**config.mk**
```make
export PLATFORM = ihp-sg13g2
export DESIGN_NAME = edge_event_arbiter
export DESIGN_NICKNAME = d
export VERILOG_FILES = /design/src/rtl/edge_event_arbiter.sv
export SDC_FILE = /design/constraint.sdc
export NUM_CORES = 1
export LEC_CHECK = 0
export BUFFER_PORTS_ARGS = -buffer_cell sg13g2_buf_2
export CAP_MARGIN = 20
export CORE_AREA = 20 20 83 86
export DETAILED_ROUTE_END_ITERATION = 12
export DIE_AREA = 0 0 103 106
export SYNTH_ARGS = -nofsm -noshare
export SYNTH_HDL_FRONTEND = slang
export SYNTH_SLANG_ARGS = --single-unit
```
**constraint.sdc**
```tcl
create_clock -name clk -period 0.8 [get_ports clk]
set_input_delay 0.04 -clock clk [delete_from_list [all_inputs] [get_ports clk]]
set_output_delay 0.04 -clock clk [all_outputs]
set_load 0.005 [all_outputs]
```
**src/rtl/edge_event_arbiter.sv**
```systemverilog
// Edge-capture arbiter: detects per-channel rising/falling edges, queues them as pending
// flags and offers them one at a time, round-robin, over a valid/ready handshake.
module edge_event_arbiter #(
  parameter int CH    = 4,
  parameter int IDX_W = 2
) (
  input  logic             clk,
  input  logic             n_rst,
  input  logic [CH-1:0]    sig_in,
  input  logic [CH-1:0]    edge_sel,
  input  logic [CH-1:0]    enable,
  output logic             ev_valid,
  input  logic             ev_ready,
  output logic [IDX_W-1:0] ev_ch,
  output logic [CH-1:0]    ovf,
  input  logic             ovf_clr,
  output logic [CH-1:0]    pending
);

  typedef enum logic {IDLE, OFFER} state_t;

  state_t           state, state_n;
  logic [CH-1:0]    delay_q;
  logic [CH-1:0]    strobe, capture, clr_vec, pending_n, ovf_set;
  logic [IDX_W-1:0] last_grant, last_grant_n, ev_ch_n, rr_pick, rr_idx;
  logic             rr_found, handshake;

  assign strobe    = (edge_sel & sig_in & ~delay_q) | (~edge_sel & ~sig_in & delay_q);
  assign capture   = strobe & enable;
  assign ev_valid  = (state == OFFER);
  assign handshake = ev_valid & ev_ready;

  // A fresh edge on the channel being retired re-arms it instead of counting as overflow.
  always_comb begin
    clr_vec = '0;
    if (handshake) clr_vec[ev_ch] = 1'b1;
  end

  assign pending_n = (pending & ~clr_vec) | capture;
  assign ovf_set   = capture & pending & ~clr_vec;

  always_comb begin
    rr_pick  = '0;
    rr_found = 1'b0;
    rr_idx   = '0;
    for (int k = 1; k <= CH; k++) begin
      rr_idx = IDX_W'((int'(last_grant) + k) % CH);
      if (!rr_found && pending[rr_idx]) begin
        rr_found = 1'b1;
        rr_pick  = rr_idx;
      end
    end
  end

  always_comb begin
    state_n      = state;
    ev_ch_n      = ev_ch;
    last_grant_n = last_grant;
    case (state)
      IDLE: begin
        if (rr_found) begin
          state_n = OFFER;
          ev_ch_n = rr_pick;
        end
      end
      OFFER: begin
        if (ev_ready) begin
          state_n      = IDLE;
          last_grant_n = ev_ch;
        end
      end
      default: state_n = IDLE;
    endcase
  end

  always_ff @(posedge clk or negedge n_rst) begin
    if (!n_rst) begin
      state      <= IDLE;
      ev_ch      <= '0;
      last_grant <= IDX_W'(CH - 1);
    end else begin
      state      <= state_n;
      ev_ch      <= ev_ch_n;
      last_grant <= last_grant_n;
    end
  end

  always_ff @(posedge clk or negedge n_rst) begin
    if (!n_rst) begin
      delay_q <= '0;
      pending <= '0;
      ovf     <= '0;
    end else begin
      delay_q <= sig_in;
      pending <= pending_n;
      ovf     <= (ovf_clr ? '0 : ovf) | ovf_set;
    end
  end

endmodule

```
# Yosys cells after proc, flatten, opt, wreduce, memory -nomap -nowiden
# Index checks and enable logic that the tools add are counted.
classes:
  bitwise_logic: 17
  n_reduce_logical: 9
  add_sub_neg: 4
  n_lt_le_gt_ge: 6
  n_mux: 23
op_table:
  columns: ["cell", "n"]
  rows:
  - ["$and 4x4->4", 8]
  - ["$not 4->4", 4]
  - ["$lt 2x3->1 const B", 5]
  - ["$or 4x4->4", 3]
  - ["$mux 1", 11]
  - ["$bmux 1 s2", 4]
  - ["$mux 2", 4]
  - ["$mux 4", 2]
  - ["$add 2x1->2 const B", 2]
  - ["$add 2x2->2 const B", 2]
  - ["$logic_and 1x1->1", 4]
  - ["$reduce_and 2->1", 2]
  - ["$logic_not 1->1", 3]
  - ["$demux 1 s2", 1]
  - ["$ge 2x1->1 const B", 1]
  - ["$pmux 1 s2", 1]
  - ["$and 1x1->1", 1]
  - ["$not 1->1", 1]
word_totals:
  elab_cells: 65
  in_bits: 16
  register_bits: 17

# Depth between registers and ports, before layout
# Gate-level depths: netlist of run 1.
logic_depth:
  depth_word: 15
  ltp_mapped: 3

# Worst setup path after synthesis of run 1
# OpenSTA, ideal clock, no wires.
synth_path:
  path_kind: "register to register"
  from: "reg state, in the netlist ev_valid"
  to: "reg ovf[0]"
  arrival_ns: 0.541
  stages_incl_launch_ff: 4
  n_path_buf: 0
  synth_period_minus_slack_ns: 0.665
  required_time_ns: 0.676
  slack_ns: 0.135
  setup_ns: 0.124
  cell_sequence: "dfrbpq_1 > nand2_2 > o21ai_1 > o21ai_1"
synth_between:
  elab_chain_cells: 5
synth_rtl:
  columns: ["item", "line", "source"]
  rows:
  - ["from (decl)", "22", "state_t state, state_n;"]
  - ["from (signal assigned)", "82", "state <= state_n;"]
  - ["$and 1x1->1", "31", "assign handshake = ev_valid & ev_ready;"]
  - ["$mux 4", "36", "if (handshake) clr_vec[ev_ch] = 1'b1;"]
  - ["$not 4->4", "40", "assign ovf_set = capture & pending & ~clr_vec;"]
  - ["$and 4x4->4", "40", null]
  - ["$or 4x4->4", "96", "ovf <= (ovf_clr ? '0 : ovf) | ovf_set;"]
  - ["to (signal assigned)", "96", null]
  - ["to (decl)", "15", "output logic [CH-1:0] ovf,"]
# Every way passes these cells.
# A chain may end at the register's enable or synchronous reset.

# Worst setup path in the final report of run 1
layout_path:
  from: "reg pending[1]"
  to: "reg ev_ch[1]"
layout_between:
  elab_chain_cells: 13
layout_rtl:
  columns: ["item", "line", "source"]
  rows:
  - ["from (decl)", "17", "output logic [CH-1:0] pending"]
  - ["from (signal assigned)", "95", "pending <= pending_n;"]
  - ["$bmux 1 s2", "48", "if (!rr_found && pending[rr_idx]) begin"]
  - ["$mux 1 (not written as such)", "48", null]
  - ["$mux 1", "48", null]
  - ["$logic_not 1->1", "48", null]
  - ["$logic_and 1x1->1", "48", null]
  - ["$mux 1", "48", null]
  - ["$logic_not 1->1", "48", null]
  - ["$logic_and 1x1->1", "48", null]
  - ["$mux 1", "48", null]
  - ["$logic_not 1->1", "48", null]
  - ["$logic_and 1x1->1", "48", null]
  - ["$mux 1", "48", null]
  - ["$reduce_and 2->1 (no source line)", null, null]
  - ["to (signal assigned)", "83", "ev_ch <= ev_ch_n;"]
  - ["to (decl)", "14", "output logic [IDX_W-1:0] ev_ch,"]
# Several ways; a longest one is shown, not always the timed one. The select of a mux whose other input is x is not followed.

==> results by stage, run 1 <==
Run status:
- The flow ran to the end, and the final reports show no timing, DRC or antenna violations.

Pwr:
- The analysis attributes to cell leakage a power of 130 nW.
- The internal portion of the total power is 0.00187 W.
- The net load switching power is 0.000615 W.
- The share of total power in sequential cells is 0.654.
- Across the VDD grid, the largest voltage drop is 5.91 mV.
- Of the total power, the share spent switching nets is 0.247.
- Of the total power, the clock network draws 0.132.
- The fraction of power consumed by combinational cells is 0.215.
- The total power density per cell area is 1350 nW/um^2.

Worst setup path:
- The critical path contains buffers and inverters numbering 0 combined.
- Broken down by cell family, the worst path's largest delay share belongs to simple AND/OR/NAND/NOR gates.
- Traced cell by cell, the critical path runs through or2_1 > and2_1 > a221oi_1.
- The slowest stage of the critical path belongs to the cell dfrbpq_1.
- The delay of the slowest cell on the worst path is 0.24 ns.
- The arrival time at the worst endpoint is 0.79 ns.
- The path type of the worst setup path is register to register.
- STA classifies the critical path startpoint as a register.
- The worst-path maximum fanout is 6.
- The type of element capturing the critical path is a register.
- The required time of the worst setup path is 0.84 ns.

Routing:
- Dividing the detail-routed wire length by the instance count gives 22.3 microns.
- The pre-antenna-repair detailed-routing pass consisted of 4 iterations.
- In this run, the number of DRC markers left after iteration 0 of detailed routing was 56.
- The DRC violations left is 0.
- Once detail routing completed, the nets flagged for antenna violations numbered 0.
- Wires add up to 2.83 mm.
- Dividing the detail-routed via count by the number of cells gives 5.47.
- The total via count after detailed routing is 695.

Timing:
- The max-fanout violation count is 0.
- The number of failing hold endpoints at the final stage is 0.
- The post-route clock period utilization is 0.934.
- The number of pins exceeding their max-slew limit in the final report is 0.
- For the pin with the worst max-slew slack, the measured transition is 0.228 ns.
- The final setup TNS is 0 ns.
- The largest clock skew in the final design is 0.00696 ns.
- The maximum clock rate is 1340 MHz.
- Setup repair after global routing left no endpoint under its margin.
- For the finished layout, the period the worst path requires is 0.747 ns.
- The worst pin sits at a relative slew slack of 0.909.
- The number of endpoints failing setup at the final stage is 0.

Synth:
- In this run, distinct cell masters in the synthesized netlist total 14.
- When the netlist entered floorplanning its net count stood at 99.
- The synthesized netlist cell count is 83.
- Dividing the synthesized area by the synthesized cell count gives 17.2 sq um.
- The number of warnings issued by yosys is 1.
- The number of storage elements in the synthesis netlist is 17.
- The netlist area before placement is 1430 sq um.
- The part of the Yosys area used for sequential elements is 0.583.

Clock tree:
- The total clock buffers created by CTS is 5.
- Clock-pin slew was measured on the worst setup and hold paths at 0.06 ns.
- The deepest level of the CTS H-tree is 2.
- The clock tree from TritonCTS is done.
- In this run the clock root is driven by a buf_2.
- The clock tree buffer depth is 2.
- For this design, the sink count on the clock tree is 17.
- The worst-skew pair later-pin latency is 0.19 ns.

Global routing:
- The first global-routing pass estimated 4.46 mm of wire.
- The largest net degree at the start of global routing is 9.
- For this run, the total global-route usage over all layers was measured as 0.0386.
- Global routing finished with a remaining overflow of 0.
- The via count of the first global-routing pass is 732.
- The initial antenna violation count came to 0.

Finish:
- Excluding fillers, the count of instances in the completed layout stands at 127.
- The number of antenna diodes in the final layout is 0.
- The final standard cell area without fillers is 1850 sq um.
- Compared with the post-synthesis result, the final layout area differs by 29.4%.
- The share of layout cells above drive strength 1 is 0.268.
- The final net count is 142.

Placement:
- The estimated wirelength of the detail-placed design is 2.22 mm.
- Once placement finished, the instance area stood at 1690 sq um.
- Buffers placed on the I/O ports in this run total 26.
- At the end of routability-driven placement, the weighted congestion stood at 0.513.
- Once placement completed, the tool counted placed cells totaling 113.

Run:
- The max-cap check violation count is 0.

Floorplanning:
- The total number of tap cells is 0.
- The initial core utilization is 0.378.
- From left edge to right edge, the die measures 103 microns.
- The floorplan has 16 rows.
- The floorplan step set the die height to 106 microns.
- 27 I/O pins were placed.
- The core region is 3770 sq um.
- The total die area is 10900 sq um.

Worst hold path:
- The path category of the worst min-delay check is input port to asynchronous set/reset pin.
Yosys cell counts, drive strengths merged:
cell type | count | share of area
nand3 | 1 | 0.0064
nor2b | 12 | 0.076
inv | 4 | 0.015
or2 | 4 | 0.025
a21oi | 3 | 0.019
a22oi | 4 | 0.030
nand2 | 9 | 0.048
dfrbpq | 17 | 0.58
o21ai | 12 | 0.076
a221oi | 3 | 0.030
and2 | 5 | 0.032
nor3 | 1 | 0.0064
nand2b | 8 | 0.051
area by class of cell:
cell class	count	area, sq um
Fill cell	231	1930
Sequential cell	17	835
Multi-Input combinational cell	62	573
Timing Repair Buffer	36	356
Clock buffer	5	45.4
Inverter	4	21.8
Clock inverter	3	16.3
logic make-up (layout without fill, tap and decap cells):
| family | count (synthesis) | count (layout) | synth area share |
|---|---|---|---|
| AO/OA/AOI/OAI | 22 | 22 | 0.156 |
| buffers and inverters | 4 | 48 | 0.0152 |
| flip-flops | 17 | 17 | 0.583 |
| AND/OR/NAND/NOR | 40 | 40 | 0.245 |
state kept, by name (all words and copies together), names as in the netlist:
register / flops
delay_q: 4
ovf: 4
pending: 4
ev_ch: 2
last_grant: 2
ev_valid: 1
power groups by stage:
stage / logic, W / registers [W] / clock network (W)
2_1_floorplan: 0.000272 / 0.00160 / 0
3_3_place_gp: 0.000517 / 0.00164 / 0
3_5_place_dp: 0.000525 / 0.00165 / 0
4_1_cts: 0.000541 / 0.00163 / 0.000340
5_1_grt: 0.000608 / 0.00165 / 0.000366
6_report: 0.000534 / 0.00163 / 0.000327
cells in the final DEF (no fill, tap or decap):
| master | instances |
|---|---|
| nand2_2 | 1 |
| dfrbpq_1 | 16 |
| nor2b_1 | 12 |
| buf_1 | 4 |
| and2_1 | 5 |
| dfrbpq_2 | 1 |
| a21oi_1 | 3 |
| a221oi_1 | 3 |
| dlygate4sd3_1 | 5 |
| nand2_1 | 8 |
| buf_2 | 32 |
| nand3_1 | 1 |
| o21ai_1 | 12 |
| nand2b_1 | 8 |
| a22oi_1 | 4 |
| nor3_1 | 1 |
| inv_1 | 7 |
| or2_1 | 4 |
path summary, 6_finish.rpt:
| kind | from | endpoint | slack (ns) | cells past startpoint |
|---|---|---|---|---|
| max | pending[1] | ev_ch[1] | 0.05 | 3 |
| min | n_rst | delay_q[3] | 0.02 | 1 |
| max reg2reg | pending[1] | ev_ch[1] | 0.05 | 3 |
| min reg2reg | ovf[3] | ovf[3] | 0.30 | 2 |
| max in group asynchronous | n_rst | pending[0] | 0.49 | 2 |
| min in group clk | ovf_clr | ovf[0] | 0.08 | 3 |
what timing repair did:
item | CTS | global route
setup endpoints to repair | 0 | 4
hold buffers | 4 | 1
resized for setup | 0 | 1
setup buffers | 0 | 1
endpoints found under the hold margin | 4 | 1
stage by stage:
step	worst slack [ns]	util	power (W)	hold WS (ns)
final	0.0530	0.489	0.00249	0.0207
after global routing	0.00212	0.489	0.00263	0.00506
after CTS	0.0519	0.483	0.00251	0.00468
after detailed placement	0.0726	0.449	0.00217	0.142
after global placement	0.0741	0.449	0.00216	0.141
after floorplan	0.135	-	0.00187	0.0722
per-layer routing:
metal / up-vias / wire (microns) / global-route usage
Metal1: 382 / - / -
Metal2: 305 / 1380 / 0.0883
Metal3: 8 / 1430 / 0.0688
Metal4: 0 / 23 / 0
Metal5: - / 0 / 0
No activity file was read; power rests on OpenSTA's default activity.
==> run 2: changes to the inputs <==
==> constraint.sdc (replaced) <==
create_clock -name clk -period 1 [get_ports clk]
set_input_delay 0.05 -clock clk [delete_from_list [all_inputs] [get_ports clk]]
set_output_delay 0.05 -clock clk [all_outputs]
set_load 0.005 [all_outputs]
==> run 2 against run 1 <==
Maximum frequency decreased by 6.4%. Critical path depth stayed put. Sequential share of layout area is 0.94 points higher. Flip-flop and latch count did not move. Highest routed layer unchanged.
==> results by stage, run 2 (synthesized netlist as in run 1, its figures left out) <==
Finish:
- The share of layout cells above drive strength 1 is 0.260 (was 0.268).
- Commonest cells after routing, fill and taps aside: 31 x buf_2, 17 x dfrbpq_1, 12 x o21ai_1, 12 x nor2b_1 (was 32 x buf_2, 16 x dfrbpq_1, 12 x o21ai_1, 12 x nor2b_1).
- The final net count is 138 (was 142).
- The core utilization of the finished layout is 0.478 (was 0.489).
- The most common cell after layout, fill and taps aside is buf_2 (unchanged).
- Largest registers in the final layout: delay_q x4, ovf x4, pending x4 (unchanged).
- The signed area change from the synthesized netlist to the final layout is 26.4% (was 29.4%).
- The number of inserted diodes was 0 (unchanged).

Worst setup path:
- The delay of the slowest cell on the worst path is 0.26 ns (was 0.24 ns).
- The worst-path cell with the longest stage delay is dfrbpq_1 (unchanged).
- The startpoint type of the worst setup path is a register (unchanged).
- The type of element capturing the critical path is a register (unchanged).
- The required time of the worst setup path came to 1.07 ns (was 0.84 ns).
- The most numerous cell on the critical path is o21ai_1.
- The arrival time at the worst endpoint is 0.87 ns (was 0.79 ns).
- The worst-path maximum fanout is 8 (was 6).
- Worst path cell trace: nand2_2 > o21ai_1 > o21ai_1 (was or2_1 > and2_1 > a221oi_1).
- The path type of the worst setup path is register to register (unchanged).
- The family with the most delay on the worst path is flip-flops (was simple AND/OR/NAND/NOR gates).
- The buffers plus inverters on the worst setup path is 0 (unchanged).

Clock tree:
- The clock net sink count is 17 (unchanged).
- The total clock buffers created by CTS is 5 (unchanged).
- The number of hold buffers added after cts is 4 (unchanged).
- The clock tree buffer depth is 2 (unchanged).
- The master cell of the clock root buffer is buf_2 (unchanged).
- The worst-skew pair later-pin latency is 0.19 ns (about the same).
- The clock transition at the register clock pins on the worst setup and hold paths after CTS is 0.06 ns (about the same).
- The deepest level of the CTS H-tree is 2 (unchanged).
- The clock tree from TritonCTS is done (unchanged).
- The post-cts gate resize count is 0 (unchanged).
- The post-CTS setup buffer count is 0 (unchanged).

Global routing:
- The Metal3 demand-to-capacity share in global routing was 0.0665 (was 0.0688).
- The largest net degree at the start of global routing is 9 (unchanged).
- The Metal4 track demand over resource is 0 (unchanged).
- The most used routing layer in global routing was Metal2 (unchanged).
- The via count of the first global-routing pass was 734 (was 732).
- The total routing usage reported by global routing is 0.0394 (was 0.0386).
- The initial antenna violation count came to 0 (unchanged).
- The leftover overflow at the end of global routing is 0 (unchanged).
- The global-route Metal2 utilization is 0.0952 (was 0.0883).
- The first-pass GRT wire length came to 4.60 mm (was 4.46 mm).

Routing:
- The final antenna-violating net count was 0 (unchanged).
- The ratio of routed vias to standard cells was 5.51 (was 5.47).
- The wire length after detailed routing is 2.90 mm (was 2.83 mm).
- The DRC violations left came to 0 (unchanged).
- The detail-routed net length per standard cell is 23.6 microns (was 22.3 microns).
- The violation count after the first detailed-route iteration was 45 (was 56).
- The total via count after detailed routing is 678 (was 695).
- The first-pass iteration count of the detailed router is 4 (unchanged).

Worst hold path:
- The path category of the worst min-delay check is input port to register (was input port to asynchronous set/reset pin).

Floorplanning:
- The horizontal extent of the die is 103 microns (unchanged).
- The number of top-level pins is 27 (unchanged).
- The total number of tap cells came to 0 (unchanged).
- The initial core utilization is 0.378 (unchanged).
- The placeable core area came to 3770 sq um (unchanged).
- The die height is 106 microns (unchanged).
- The total die area is 10900 sq um (unchanged).
- The count of standard-cell rows is 16 (unchanged).

Run status:
- Result of the run: finished clean (unchanged).

Placement:
- The count of buffers inserted at the top-level ports came to 26 (unchanged).
- The placer congestion estimate is 0.513 (about the same).

Timing:
- The actual slew at the worst max-slew pin is 0.193 ns (was 0.228 ns).
- Setup repair after global routing missed its margin: no (unchanged).
- The post-route clock period utilization is 0.798 (was 0.934).
- The final period demand of the worst path was 0.798 ns (was 0.747 ns).
- The maximum clock rate is 1250 MHz (was 1340 MHz).
- The number of endpoints failing setup at the final stage is 0 (unchanged).
- The worst hold slack after final layout is 0.0123 ns (was 0.0207 ns).
- The final setup TNS is 0 ns (unchanged).
- The tightest slew margin relative to the limit was 0.923 (was 0.909).
- The number of failing hold endpoints at the final stage is 0 (unchanged).
- The max-fanout violation count is 0 (unchanged).
- The number of pins exceeding their max-slew limit in the final report came to 0 (unchanged).
- The largest clock skew in the final design was 0.00733 ns (was 0.00696 ns).

Pwr:
- The worst voltage drop across the vdd grid was 3.82 mV (was 5.91 mV).
- The total power density per cell area is 1100 nW/um^2 (was 1350 nW/um^2).
- The power share of the clock group is 0.135 (was 0.132).
- The net load switching power is 0.000492 W (was 0.000615 W).
- The share of total power in sequential cells is 0.657 (was 0.654).
- The switching part of the total power is 0.249 (was 0.247).
- The leakage power total is 132 nW (was 130 nW).
- The internal portion of total power is 0.00149 W (was 0.00187 W).
- The fraction of power consumed by combinational cells is 0.208 (was 0.215).

Run:
- The max-cap check violation count is 0 (unchanged).
run 2: changes by cell type in the layout (fill, tap and decap cells not counted):
cell           delta
buf_1             -2
buf_2             -1
dfrbpq_1          +1
dfrbpq_2          -1
dlygate4sd3_1     -1
run 2: metal layers:
metal,vias up,routed length (microns)
Metal4,0,63
Metal5,-,0
Metal3,18,1390
Metal1,374,-
Metal2,286,1450
run 2: worst paths after layout:
path	startpoint	end	slack, ns	cells past startpoint
setup reg to reg	ev_valid	ovf[2]	0.20	3
setup / recovery	ev_valid	ovf[2]	0.20	3
max in group asynchronous	n_rst	ev_ch[0]	0.67	2
hold / removal	ev_ready	ev_valid	0.01	2
hold reg to reg	ovf[1]	ovf[1]	0.30	2
min in group asynchronous	n_rst	delay_q[2]	0.07	1
run 2: power groups by stage:
stage / Clock [W] / Sequential (W) / Combinational, W
6_report: 0.000268 / 0.00130 / 0.000411
5_1_grt: 0.000306 / 0.00133 / 0.000463
4_1_cts: 0.000274 / 0.00131 / 0.000420
3_5_place_dp: 0 / 0.00132 / 0.000408
3_3_place_gp: 0 / 0.00132 / 0.000393
2_1_floorplan: 0 / 0.00128 / 0.000217
run 2: stage by stage:
step / power (W) / setup slack, ns / std cells / cell area [sq um]
finish: 0.00198 / 0.202 / 123 / 1810
floorplan: 0.00150 / 0.335 / 83 / 1430
CTS: 0.00200 / 0.198 / 123 / 1810
detailed placement: 0.00173 / 0.215 / 111 / 1680
global placement: 0.00171 / 0.281 / 111 / 1680
global route: 0.00210 / 0.138 / 123 / 1810
run 2: final cells by class:
class | count | area [sq um]
sequential | 17 | 833
multi-input combinational | 62 | 573
inverter | 4 | 21.8
timing repair buffer | 32 | 316
clock buffer | 5 | 45.4
clock inverter | 3 | 16.3
fill | 230 | 1970
==> run 3: changes to the inputs <==
--- a/config.mk
+++ b/config.mk
@@ -5,11 +5,13 @@
 export SDC_FILE = /design/constraint.sdc
 export NUM_CORES = 1
 export LEC_CHECK = 0
+export ABC_AREA = 1
 export BUFFER_PORTS_ARGS = -buffer_cell sg13g2_buf_2
 export CAP_MARGIN = 20
-export CORE_AREA = 20 20 83 86
+export CORE_MARGIN = 20
+export CORE_UTILIZATION = 45
 export DETAILED_ROUTE_END_ITERATION = 12
-export DIE_AREA = 0 0 103 106
+export PLACE_DENSITY = 0.7
 export SYNTH_ARGS = -nofsm -noshare
 export SYNTH_HDL_FRONTEND = slang
 export SYNTH_SLANG_ARGS = --single-unit
==> constraint.sdc (replaced) <==
create_clock -name clk -period 0.8 [get_ports clk]
set_input_delay 0.04 -clock clk [delete_from_list [all_inputs] [get_ports clk]]
set_output_delay 0.04 -clock clk [all_outputs]
set_load 0.005 [all_outputs]
==> run 3 against run 2 <==
The flow now finishes with violations (setup timing). Highest routed layer unchanged. Clock power increased by 25%. Final cell count up 50%. Largest cell class unchanged. Largest power group is now combinational cells. Sequential share of layout area down 10 points.
==> results by stage, run 3 <==
Run status:
- Result of the run: finished, violations left (was finished clean).
- The checks that failed: setup timing.

Pwr:
- The worst voltage drop across the vdd grid is 13.1 mV (was 3.82 mV).
- The total power density per cell area was 1650 nW/um^2 (was 1100 nW/um^2).
- The leakage power total is 85.6 nW (was 132 nW).
- The total power draw is 0.00386 W (was 0.00198 W).

Timing:
- The final period demand of the worst path was 0.977 ns (was 0.798 ns).
- The number of pins exceeding their max-slew limit in the final report is 0 (unchanged).
- The post-route clock period utilization was 1.22 (was 0.798).
- The maximum clock rate is 1020 MHz (was 1250 MHz).
- The number of failing hold endpoints at the final stage is 0 (unchanged).
- The number of endpoints failing setup at the final stage is 3 (was 0).
- The worst hold slack after final layout was 0.0491 ns (was 0.0123 ns).
- The tightest slew margin relative to the limit was 0.943 (was 0.923).
- The worst setup slack after layout is -0.177 ns (was 0.202 ns).
- Setup repair after global routing missed its margin: yes (was no).
- The max-fanout violation count is 0 (unchanged).
- The largest clock skew in the final design is 0.00663 ns (was 0.00733 ns).
- The actual slew at the worst max-slew pin is 0.142 ns (was 0.193 ns).

Floorplanning:
- The initial core utilization is 0.500 (was 0.378).
- The horizontal extent of the die is 102 microns (was 103 microns).
- The total die area came to 10500 sq um (was 10900 sq um).
- The die height is 102 microns (was 106 microns).
- The total number of tap cells came to 0 (unchanged).
- The placeable core area was 3510 sq um (was 3770 sq um).
- The number of top-level pins is 27 (unchanged).
- The count of standard-cell rows is 15 (was 16).

Finish:
- Commonest cells after routing, fill and taps aside: 31 x buf_2, 24 x buf_1, 22 x nand2_1 (was 31 x buf_2, 17 x dfrbpq_1, 12 x o21ai_1, 12 x nor2b_1).
- The number of inserted diodes came to 0 (unchanged).
- The area taken by flip-flops and latches was 835 sq um (was 833 sq um).
- The most common cell after layout, fill and taps aside is buf_2 (unchanged).
- The number of non-filler instances in the completed layout is 185 (was 123).
- The signed area change from the synthesized netlist to the final layout is 33.4% (was 26.4%).
- Largest registers in the final layout: delay_q x4, ovf x4, pending x4 (unchanged).
- The final net count was 200 (was 138).
- The count of fill cells added during filler insertion is 198 (was 230).
- The share of layout cells above drive strength 1 is 0.357 (was 0.260).
- The multi-input logic area is 804 sq um (was 573 sq um).

Clock tree:
- The total clock buffers created by CTS was 5 (unchanged).
- The master cell of the clock root buffer is buf_2 (unchanged).
- The deepest level of the CTS H-tree came to 2 (unchanged).
- The clock tree buffer depth is 2 (unchanged).
- The worst-skew pair later-pin latency is 0.19 ns (about the same).
- The clock tree from TritonCTS is done (unchanged).
- The clock net sink count came to 17 (unchanged).
- The clock transition at the register clock pins on the worst setup and hold paths after CTS came to 0.06 ns (about the same).

Synth:
- The synthesized netlist cell count is 122 (was 83).
- The number of storage elements in the synthesis netlist is 17 (unchanged).
- The net count after synthesis was 138 (was 99).
- The number of warnings issued by yosys is 1 (unchanged).
- Leading post-synthesis cells by cell area: dfrbpq_1 47%, nand2_1 12%, nand2_2 8.1%, o21ai_1 7.8%, inv_1 5.9% (was dfrbpq_1 58%, nor2b_1 7.6%, o21ai_1 7.6%, nand2b_1 5.1%, nand2_1 4.1%).
- The part of the Yosys area used for sequential elements is 0.475 (was 0.583).
- The fraction of post-synthesis cell area in the top cell type by area came to 0.475 (was 0.583).
- The number of distinct standard cells referenced by the synthesized netlist was 15 (was 14).
- The cell type with the largest total area after synthesis is dfrbpq_1 (unchanged).
- The post-synthesis area per instance came to 14.4 sq um (was 17.2 sq um).
- The top flip-flop cell by instance count after synthesis was dfrbpq_1 (unchanged).
- The netlist area before placement is 1750 sq um (was 1430 sq um).
- Synth cell count leaders: 28 x nand2_1, 19 x inv_1, 17 x dfrbpq_1 (was 17 x dfrbpq_1, 12 x nor2b_1, 12 x o21ai_1).
- The library cell with the highest instance count after synthesis is nand2_1 (was dfrbpq_1).

Placement:
- Detailed placement ended at an HPWL of 2.79 mm.
- The count of buffers inserted at the top-level ports is 26 (unchanged).
- The total placed cells including tap cells was 166 (was 111).
- The placer congestion estimate came to 0.531 (was 0.513).

Global routing:
- The first-pass GRT wire length came to 5.84 mm (was 4.60 mm).
- The total routing usage reported by global routing is 0.0511 (was 0.0394).
- The largest net degree at the start of global routing is 9 (unchanged).
- The leftover overflow at the end of global routing is 0 (unchanged).
- The via count of the first global-routing pass is 973 (was 734).
- The initial antenna violation count is 0 (unchanged).

Routing:
- The wire length after detailed routing is 3.61 mm (was 2.90 mm).
- The first-pass iteration count of the detailed router came to 4 (unchanged).
- The ratio of routed vias to standard cells was 5.11 (was 5.51).
- The final antenna-violating net count was 0 (unchanged).
- The detail-routed net length per standard cell is 19.5 microns (was 23.6 microns).
- The DRC violations left was 0 (unchanged).
- The violation count after the first detailed-route iteration came to 33 (was 45).
- The total via count after detailed routing is 946 (was 678).

Worst hold path:
- The path category of the worst min-delay check is input port to register (unchanged).

Worst setup path:
- The path type of the worst setup path is register to register (unchanged).
- The worst-path maximum fanout is 8 (unchanged).
- The type of element capturing the critical path is a register (unchanged).
- The required time of the worst setup path is 0.88 ns (was 1.07 ns).
- The minimum setup slack among reg-to-reg paths is -0.18 ns (was 0.20 ns).
- The arrival time at the worst endpoint came to 1.06 ns (was 0.87 ns).
- The startpoint type of the worst setup path is a register (unchanged).

Run:
- The max-cap check violation count is 0 (unchanged).
run 3: final cells by class:
cell class                      count  area share
Multi-Input combinational cell     84       0.343
Clock buffer                        5      0.0194
Inverter                           20      0.0535
Timing Repair Buffer               56       0.220
Sequential cell                    17       0.357
Clock inverter                      3     0.00698
run 3: power breakdown:
group	switching [W]	total (W)	internal, W
logic	0.00104	0.00187	0.000827
registers	0.000153	0.00166	0.00151
clock network	0.000199	0.000335	0.000135
run 3: through the flow:
| step | setup TNS (ns) | setup slack (ns) | area [sq um] | util |
|---|---|---|---|---|
| floorplan | -0.0869 | -0.0477 | 1760 | - |
| global placement | -0.274 | -0.122 | 2110 | 0.600 |
| detailed placement | -0.326 | -0.147 | 2110 | 0.600 |
| CTS | -0.377 | -0.148 | 2300 | 0.654 |
| global route | -0.634 | -0.239 | 2340 | 0.667 |
| finish | -0.438 | -0.177 | 2340 | 0.667 |
run 3: path summary, 6_finish.rpt:
path	start	end	cells past startpoint
setup / recovery	last_grant[0]	ev_ch[0]	11
hold / removal	enable[0]	pending[0]	3
setup reg to reg	last_grant[0]	ev_ch[0]	11
hold reg to reg	ovf[2]	ovf[2]	2
max in group asynchronous	n_rst	pending[0]	2
min in group asynchronous	n_rst	delay_q[1]	1
run 3: cells by family (layout without fill, tap and decap cells):
family          after synthesis  count (layout)  synth area share
buf+inv                      21              84            0.0951
xor+xnor                      2               2            0.0165
simple gates                 61              61             0.305
compound gates               21              21             0.109
flops                        17              17             0.475
run 3: critical path, stage by stage (launching register included):
cell	delay [ns]
dfrbpq_2	0.21
buf_8	0.09
inv_8	0.03
nand2_2	0.03
nand2_2	0.07
nor2_2	0.09
nand2_2	0.06
nor2_2	0.08
nor2_1	0.05
nand2_1	0.04
nand3_1	0.08
nand2_1	0.04
run 3: routing by layer:
metal / GRT usage / routed length (microns)
Metal2: 0.126 / 1990
Metal3: 0.0834 / 1500
Metal4: 0 / 123
Metal5: 0 / 0
run 3: repair_timing:
| item | 4_1_cts | 5_1_grt |
|---|---|---|
| setup buffers | 4 | 4 |
| resized for setup | 5 | 9 |
| cloned | 0 | 0 |
| pin swaps | 3 | 11 |
| hold buffers | 5 | 0 |
| setup endpoints to repair | 5 | 10 |
| endpoints found under the hold margin | 5 | 0 |
